$ cat src/rtl/propose_corner_point_seq.sv
// -----------------------------------------------------------------------------
// propose_corner_point_seq
//   Time-multiplexed corner-point proposer for the stochastic-search MCMC move.
//   A bank of NUM_CLAUSES integer-literal clauses (sum a_k*x_k + b >= 0) is
//   reduced one clause per cycle against a latched assignment for a chosen
//   variable x_v. The tightest lower/upper bounds on x_v are tracked, and one
//   corner of the resulting interval is proposed per start handshake.
//
// Ports
//   in_clk                  clock, rising edge
//   in_reset                synchronous active-high reset
//   in_clause_wr_en         write one clause slot (ignored while busy)
//   in_clause_index         slot to write (out-of-range indices dropped)
//   in_clause_coefficients  {b, a[NUM_VARS-1] .. a[0]}, a[0] in LSBs
//   in_start                request a proposal (sampled in IDLE only)
//   in_assignment           current assignment, x0 in LSBs
//   in_var_index            chosen variable v
//   in_clause_enable        per-clause participation mask
//   in_random_bit           corner select when both bounds exist (1 = upper)
//   out_busy                high from the cycle after accept through DONE
//   out_valid               one-cycle result pulse
//   out_new_value           proposed value for x_v
//   out_lower_found         at least one lower bound seen
//   out_upper_found         at least one upper bound seen
//   out_conflict            lower > upper, value falls back to current x_v
//   out_saturated           chosen bound was clipped to the VAR_W range
// -----------------------------------------------------------------------------
module propose_corner_point_seq #(
    parameter int COEF_W       = 8,
    parameter int VAR_IDX_W    = 2,
    parameter int VAR_W        = 8,
    parameter int NUM_CLAUSES  = 8,
    parameter int CLAUSE_IDX_W = 3
) (
    input  logic                                   in_clk,
    input  logic                                   in_reset,
    input  logic                                   in_clause_wr_en,
    input  logic [CLAUSE_IDX_W-1:0]                in_clause_index,
    input  logic [(2**VAR_IDX_W+1)*COEF_W-1:0]     in_clause_coefficients,
    input  logic                                   in_start,
    input  logic [(2**VAR_IDX_W)*VAR_W-1:0]        in_assignment,
    input  logic [VAR_IDX_W-1:0]                   in_var_index,
    input  logic [NUM_CLAUSES-1:0]                 in_clause_enable,
    input  logic                                   in_random_bit,
    output logic                                   out_busy,
    output logic                                   out_valid,
    output logic [VAR_W-1:0]                       out_new_value,
    output logic                                   out_lower_found,
    output logic                                   out_upper_found,
    output logic                                   out_conflict,
    output logic                                   out_saturated
);

    localparam int NUM_VARS = 2**VAR_IDX_W;
    localparam int CL_W     = (NUM_VARS + 1) * COEF_W;
    localparam int ACC_W    = COEF_W + VAR_W + VAR_IDX_W + 1;
    localparam int VMAX_I   = 2**(VAR_W-1) - 1;
    localparam logic signed [ACC_W-1:0] VMAX = ACC_W'(VMAX_I);
    localparam logic signed [ACC_W-1:0] VMIN = ACC_W'(-VMAX_I - 1);
    localparam logic [CLAUSE_IDX_W-1:0] LAST_IDX = CLAUSE_IDX_W'(NUM_CLAUSES - 1);

    typedef enum logic [1:0] {S_IDLE, S_SCAN, S_DRAIN, S_DONE} state_t;
    typedef enum logic [1:0] {K_NONE, K_LOWER, K_UPPER} kind_t;

    state_t state_q, state_d;

    logic [CL_W-1:0]               clause_mem [NUM_CLAUSES];
    logic [NUM_VARS*VAR_W-1:0]     asg_q;
    logic [VAR_IDX_W-1:0]          var_q;
    logic [NUM_CLAUSES-1:0]        en_q;
    logic                          rnd_q;
    logic [CLAUSE_IDX_W-1:0]       scan_idx;

    logic                          s1_valid;
    kind_t                         s1_kind;
    logic signed [ACC_W-1:0]       s1_r;
    logic signed [ACC_W-1:0]       lower_q, upper_q;
    logic                          lower_found, upper_found;

    logic [VAR_W-1:0]              hold_value;
    logic                          hold_lf, hold_uf, hold_cf, hold_sat;

    logic                          start_accept;
    logic                          idx_in_range;
    logic [CL_W-1:0]               cl_rd;
    logic signed [COEF_W-1:0]      a_v;
    kind_t                         kind_d;
    logic signed [ACC_W-1:0]       r_d;

    logic [VAR_W-1:0]              res_value;
    logic                          res_conflict, res_sat;

    // b + sum over k != v of a_k*x_k, all terms sign-extended to ACC_W first
    // so no partial sum can overflow.
    function automatic logic signed [ACC_W-1:0] reduce_clause(
        input logic [CL_W-1:0]           cl,
        input logic [NUM_VARS*VAR_W-1:0] asg,
        input logic [VAR_IDX_W-1:0]      v
    );
        logic signed [ACC_W-1:0]  acc;
        logic signed [COEF_W-1:0] a_k;
        logic signed [VAR_W-1:0]  x_k;
        acc = ACC_W'($signed(cl[NUM_VARS*COEF_W +: COEF_W]));
        for (int k = 0; k < NUM_VARS; k++) begin
            a_k = cl[k*COEF_W +: COEF_W];
            x_k = asg[k*VAR_W +: VAR_W];
            if (VAR_IDX_W'(k) != v) acc = acc + ACC_W'(a_k) * ACC_W'(x_k);
        end
        return acc;
    endfunction

    generate
        if (NUM_CLAUSES < 2**CLAUSE_IDX_W) begin : g_idx_chk
            assign idx_in_range = int'(in_clause_index) < NUM_CLAUSES;
        end else begin : g_idx_full
            assign idx_in_range = 1'b1;
        end
    endgenerate

    assign start_accept = (state_q == S_IDLE) && in_start;

    // ---------------- FSM ----------------
    always_ff @(posedge in_clk) begin
        // NOTE: sequential state uses non-blocking assignments so every register
        // samples pre-edge values regardless of block ordering.
        if (in_reset) state_q <= S_IDLE;
        else          state_q <= state_d;
    end

    always_comb begin
        // NOTE: every output of this block gets a default first so no path
        // leaves a signal unassigned and infers a latch.
        state_d   = state_q;
        out_busy  = 1'b0;
        out_valid = 1'b0;
        case (state_q)
            S_IDLE:  if (in_start) state_d = S_SCAN;
            S_SCAN:  begin
                out_busy = 1'b1;
                if (scan_idx == LAST_IDX) state_d = S_DRAIN;
            end
            S_DRAIN: begin
                out_busy = 1'b1;
                state_d  = S_DONE;
            end
            S_DONE:  begin
                out_busy  = 1'b1;
                out_valid = 1'b1;
                state_d   = S_IDLE;
            end
            default: state_d = S_IDLE;
        endcase
    end

    // ---------------- stage 1 input: one clause per SCAN cycle ----------------
    always_comb begin
        cl_rd  = clause_mem[scan_idx];
        a_v    = cl_rd[var_q*COEF_W +: COEF_W];
        r_d    = reduce_clause(cl_rd, asg_q, var_q);
        kind_d = K_NONE;
        if (en_q[scan_idx]) begin
            if (a_v == COEF_W'(1))       kind_d = K_LOWER;
            else if (a_v == {COEF_W{1'b1}}) kind_d = K_UPPER;
        end
    end

    // ---------------- result selection (valid in DONE) ----------------
    always_comb begin
        logic signed [ACC_W-1:0] chosen;
        logic                    use_bound;
        res_conflict = lower_found && upper_found && (lower_q > upper_q);
        res_sat      = 1'b0;
        res_value    = asg_q[var_q*VAR_W +: VAR_W];
        chosen       = lower_q;
        use_bound    = 1'b1;
        if (lower_found && upper_found) begin
            if (res_conflict) use_bound = 1'b0;
            else if (rnd_q)   chosen = upper_q;
        end else if (upper_found) begin
            chosen = upper_q;
        end else if (!lower_found) begin
            use_bound = 1'b0;
        end
        if (use_bound) begin
            if (chosen > VMAX) begin
                res_value = VAR_W'(VMAX);
                res_sat   = 1'b1;
            end else if (chosen < VMIN) begin
                res_value = VAR_W'(VMIN);
                res_sat   = 1'b1;
            end else begin
                res_value = VAR_W'(chosen);
            end
        end
    end

    // ---------------- datapath registers ----------------
    always_ff @(posedge in_clk) begin
        if (in_reset) begin
            // NOTE: the clause bank must read as all-zero after reset, so it
            // is built from flops with an explicit clear rather than a RAM.
            for (int i = 0; i < NUM_CLAUSES; i++) clause_mem[i] <= '0;
            asg_q       <= '0;
            var_q       <= '0;
            en_q        <= '0;
            rnd_q       <= 1'b0;
            scan_idx    <= '0;
            s1_valid    <= 1'b0;
            s1_kind     <= K_NONE;
            s1_r        <= '0;
            lower_q     <= '0;
            upper_q     <= '0;
            lower_found <= 1'b0;
            upper_found <= 1'b0;
            hold_value  <= '0;
            hold_lf     <= 1'b0;
            hold_uf     <= 1'b0;
            hold_cf     <= 1'b0;
            hold_sat    <= 1'b0;
        end else begin
            if (in_clause_wr_en && !out_busy && idx_in_range)
                clause_mem[in_clause_index] <= in_clause_coefficients;

            if (start_accept) begin
                asg_q       <= in_assignment;
                var_q       <= in_var_index;
                en_q        <= in_clause_enable;
                rnd_q       <= in_random_bit;
                scan_idx    <= '0;
                lower_found <= 1'b0;
                upper_found <= 1'b0;
            end else if (state_q == S_SCAN) begin
                scan_idx <= scan_idx + 1'b1;
            end

            // Stage 1 register; the DRAIN cycle lets the last clause retire.
            s1_valid <= (state_q == S_SCAN);
            s1_kind  <= kind_d;
            s1_r     <= r_d;

            // Stage 2: a_v=+1 gives x_v >= -r, a_v=-1 gives x_v <= r.
            if (s1_valid) begin
                if (s1_kind == K_LOWER && (!lower_found || -s1_r > lower_q)) begin
                    lower_q     <= -s1_r;
                    lower_found <= 1'b1;
                end
                if (s1_kind == K_UPPER && (!upper_found || s1_r < upper_q)) begin
                    upper_q     <= s1_r;
                    upper_found <= 1'b1;
                end
            end

            if (state_q == S_DONE) begin
                hold_value <= res_value;
                hold_lf    <= lower_found;
                hold_uf    <= upper_found;
                hold_cf    <= res_conflict;
                hold_sat   <= res_sat;
            end
        end
    end

    // Live result during DONE, held copy afterwards.
    assign out_new_value   = (state_q == S_DONE) ? res_value    : hold_value;
    assign out_lower_found = (state_q == S_DONE) ? lower_found  : hold_lf;
    assign out_upper_found = (state_q == S_DONE) ? upper_found  : hold_uf;
    assign out_conflict    = (state_q == S_DONE) ? res_conflict : hold_cf;
    assign out_saturated   = (state_q == S_DONE) ? res_sat      : hold_sat;

endmodule

$ cat config.mk
export PLATFORM = asap7
export DESIGN_NAME = propose_corner_point_seq
export DESIGN_NICKNAME = d
export VERILOG_FILES = /design/src/rtl/propose_corner_point_seq.sv
export SDC_FILE = /design/constraint.sdc
export NUM_CORES = 2
export LEC_CHECK = 0
export BUFFER_PORTS_ARGS = -buffer_cell BUFx2_ASAP7_75t_R
export CAP_MARGIN = 0
export CORE_AREA = 1 1 23.7 40.9
export CORNER = BC
export CTS_CLUSTER_DIAMETER = 50
export DETAILED_ROUTE_END_ITERATION = 10
export DIE_AREA = 0 0 24.7 41.9
export PLACE_DENSITY = 0.86
export SLEW_MARGIN = 20
export SYNTH_ARGS = -nofsm -noshare
export SYNTH_HDL_FRONTEND = slang
export SYNTH_SLANG_ARGS = --single-unit
$ cat constraint.sdc
# times in ps, capacitances in fF
create_clock -name in_clk -period 1640 [get_ports in_clk]
set_clock_uncertainty 15 [all_clocks]
set_input_delay 246 -clock in_clk [delete_from_list [all_inputs] [get_ports in_clk]]
set_output_delay 246 -clock in_clk [all_outputs]
set_load 10 [all_outputs]
==> results.tsv <==
metric	value	unit
num_antenna_cells	0	
ir_worst_vdd	1.41	mV
wl	11900	um
fin_crit	1719	ps
ys_ff_latch	445	
slowest_stage	FAx1	
reg2reg_depth	71	
cp-endpoint	s1_r[18]	
m2_length	3280	um
synth_compound_gate_area_share	26.6	%
path_max_fanout	5	
path_clk_slew	16	ps
drt_iter0_drc	1073	
rrSetupSlack	-79	ps
die-area	1030	um^2
cts_root_buf	BUFx8	
worstSetupPathType	flop to flop	
synth_flop_cell	DFFHQNx1	
grt_util_all_layers	13.7	%
internal-power	1.11	mW
post_drt_wl_per_cell	2.45	um
clk_latency	77	ps
start_util	57.7	%
rows	147	
hold_path.class	flop to flop	
yosys.area_share.adder	11.5	%
syn_to_final_growth	7.32	%
p_per_area	3090	nW/um^2
violations	negative setup slack	
timing.final.ws_setup	-79.2	ps
final_common_cell	INVx1	
grt_max_degree	111	
worstReg2RegEnd	s1_r[18]	
p_clk_share	17.4	%
setup_viol	3	
finalPower	1.72	mW
syn_inst	4326	
mostFrequentLayoutCells	INVx1 (639), DFFHQNx1 (443), BUFx3 (340)	
cts_made_buffers	22	
arrival	1760	ps
max_freq	0.582	GHz
fin_cells	4838	
drive_gt1_share	38.8	%
maxCapViolCount	0	
grt_pass1_wl	18300	um
postSynthAreaPerCell	0.120	um^2
hold_violations	0	
maxSlewHeadroom	33.2	%
finalCritPeriodShare	105	%
hold_path_startpoint	clause_mem[3][12]	
num_vias	37900	
synth_comb_area_leader	compound AO/OA/AOI/OAI gates	
run_status	complete, but fails checks	
placed_cell_area	540	um^2
dr_wl_m4	1190	um
endpoint_kind	flop	
yosys.area_share.simple	19.0	%
syn_nets	4674	
drv_slew	0	
p_sw	608	uW
grt-ovfl-total	0	
yosysSeqAreaShare	25.0	%
swShare	35.4	%
fin_area	556	um^2
fin_nets	4878	
dp_slack	-95.8	ps
clkSinkCount	445	
synthArstFlopShare	0	%
port_buffers	103	
pin_count	104	
h-tree-depth	1	
dp_hpwl	9110	um
ys.warnings.count	1	
synth_cell_types	48	
drc	0	
hold_ws	31.2	ps
cts_buffer_depth	3	
syn_area	518	um^2
seqPwrFrac	26.9	%
dr.pass1.iters	5	
final_core_util	61.9	%
rsz0062_at_grt	true	
first_global_vias	35800	
dp.cells	4745	
crit_top_cell	FAx1	
die_h	41.9	um
core	898	um^2
hold_buffers	0	
die_w	24.7	um
final.setup.tns	-83.6	ps
crit_path_start_kind	flop	
globalplace.congestion	0.656	
wl_m3	6720	um
cts_tree	done	
slowest_delay	54	ps
synth_xor_area_share	8.22	%
required	1681	ps
postRouteAntennaNets	0	
tightest_slew	214	ps
vias_per_cell	7.84	
cellLeakagePower	426	nW
p_comb_share	55.8	%
state kept, by name (all words and copies together) (netlist names), 2 cells and up, named ones only:
signal / cells
lower_q: 19
scan_idx: 3
var_q: 2
hold_value: 8
s1_r: 19
asg_q: 32
clause_mem: 320
s1_kind: 2
en_q: 8
state_q: 2
upper_q: 19
power by group through the flow:
stage / Sequential, mW / Combinational [mW] / Clock [mW]
floorplan: 0.466 / 0.742 / 0
global route: 0.462 / 0.989 / 0.309
detailed placement: 0.476 / 0.924 / 0
finish: 0.461 / 0.958 / 0.299
CTS: 0.462 / 0.939 / 0.299
global placement: 0.475 / 0.913 / 0
final cells by class:
type / count / area (um^2)
multi-input cells: 2951 / 339
well taps: 294 / 8.57
clock buffers: 34 / 8.84
fillers: 4402 / 342
repair buffers: 466 / 41.0
clock inverters: 4 / 0.612
flip-flops and latches: 445 / 130
inverters: 644 / 28.2
worst min path at each step:
stage	to	slack, ps	cells after the start
6_report	clause_mem[3][12]	31	2
5_1_grt	clause_mem[3][30]	32	2
4_1_cts	clause_mem[1][8]	31	2
3_5_place_dp	clause_mem[3][12]	31	2
3_3_place_gp	clause_mem[5][35]	31	2
2_1_floorplan	upper_q[5]	26	1
critical path: cells and delay by family (launching register included):
kind | cells | cell delay (ps)
AOI/OAI and AO/OA | 14 | 274
buffers and inverters | 15 | 225
DFF | 1 | 52
xor gates and xnor gates | 12 | 327
and+or+nand+nor | 13 | 230
adders and majority gates | 17 | 564
repair_timing:
action / 4_1_cts / 5_1_grt
resized for setup: 19 / 11
pin swaps: 94 / 64
setup endpoints to repair: 4 / 5
setup buffers: 31 / 20
gates cloned: 4 / 0
synth_stat cells, types with 15 or more instances:
library cell	instances	share of area (%)
INVx1	643	5.4
DFFHQNx1	445	25
AO21x1	303	5.1
OA21x2	301	5.9
NAND2x1	282	4.8
OA211x2	280	6.3
OAI21x1	271	6.1
BUFx2	264	3.7
FAx1	258	10
OR3x1	202	3.4
OR2x2	195	3.3
XNOR2x2	185	5.7
NOR2x1	134	2.3
AND3x1	123	2.1
AND2x2	105	1.8
XOR2x2	75	2.3
MAJx2	51	1.3
AOI21x1	29	0.65
AO22x1	20	0.51
OR4x1	20	0.39
AND4x1	16	0.32
OA22x2	15	0.42
kinds of logic (layout without fill, tap and decap cells):
kind of cell | count (synthesis) | in the layout
AOI/OAI and AO/OA | 1270 | 1270
xor gates and xnor gates | 265 | 265
and+or+nand+nor | 1107 | 1107
DFF | 445 | 445
adders and majority gates | 309 | 309
buffers and inverters | 930 | 1148
per-layer routing:
layer,track usage [%],up-vias,part of all wire (%)
M5,4.76,14,5.2
M6,0.00601,12,0.025
M7,0.452,-,0.50
M1,-,14100,-
M3,32.9,2532,57
M4,2.13,325,10
M2,25.5,20900,28
Power figures use the tool's default switching activity.
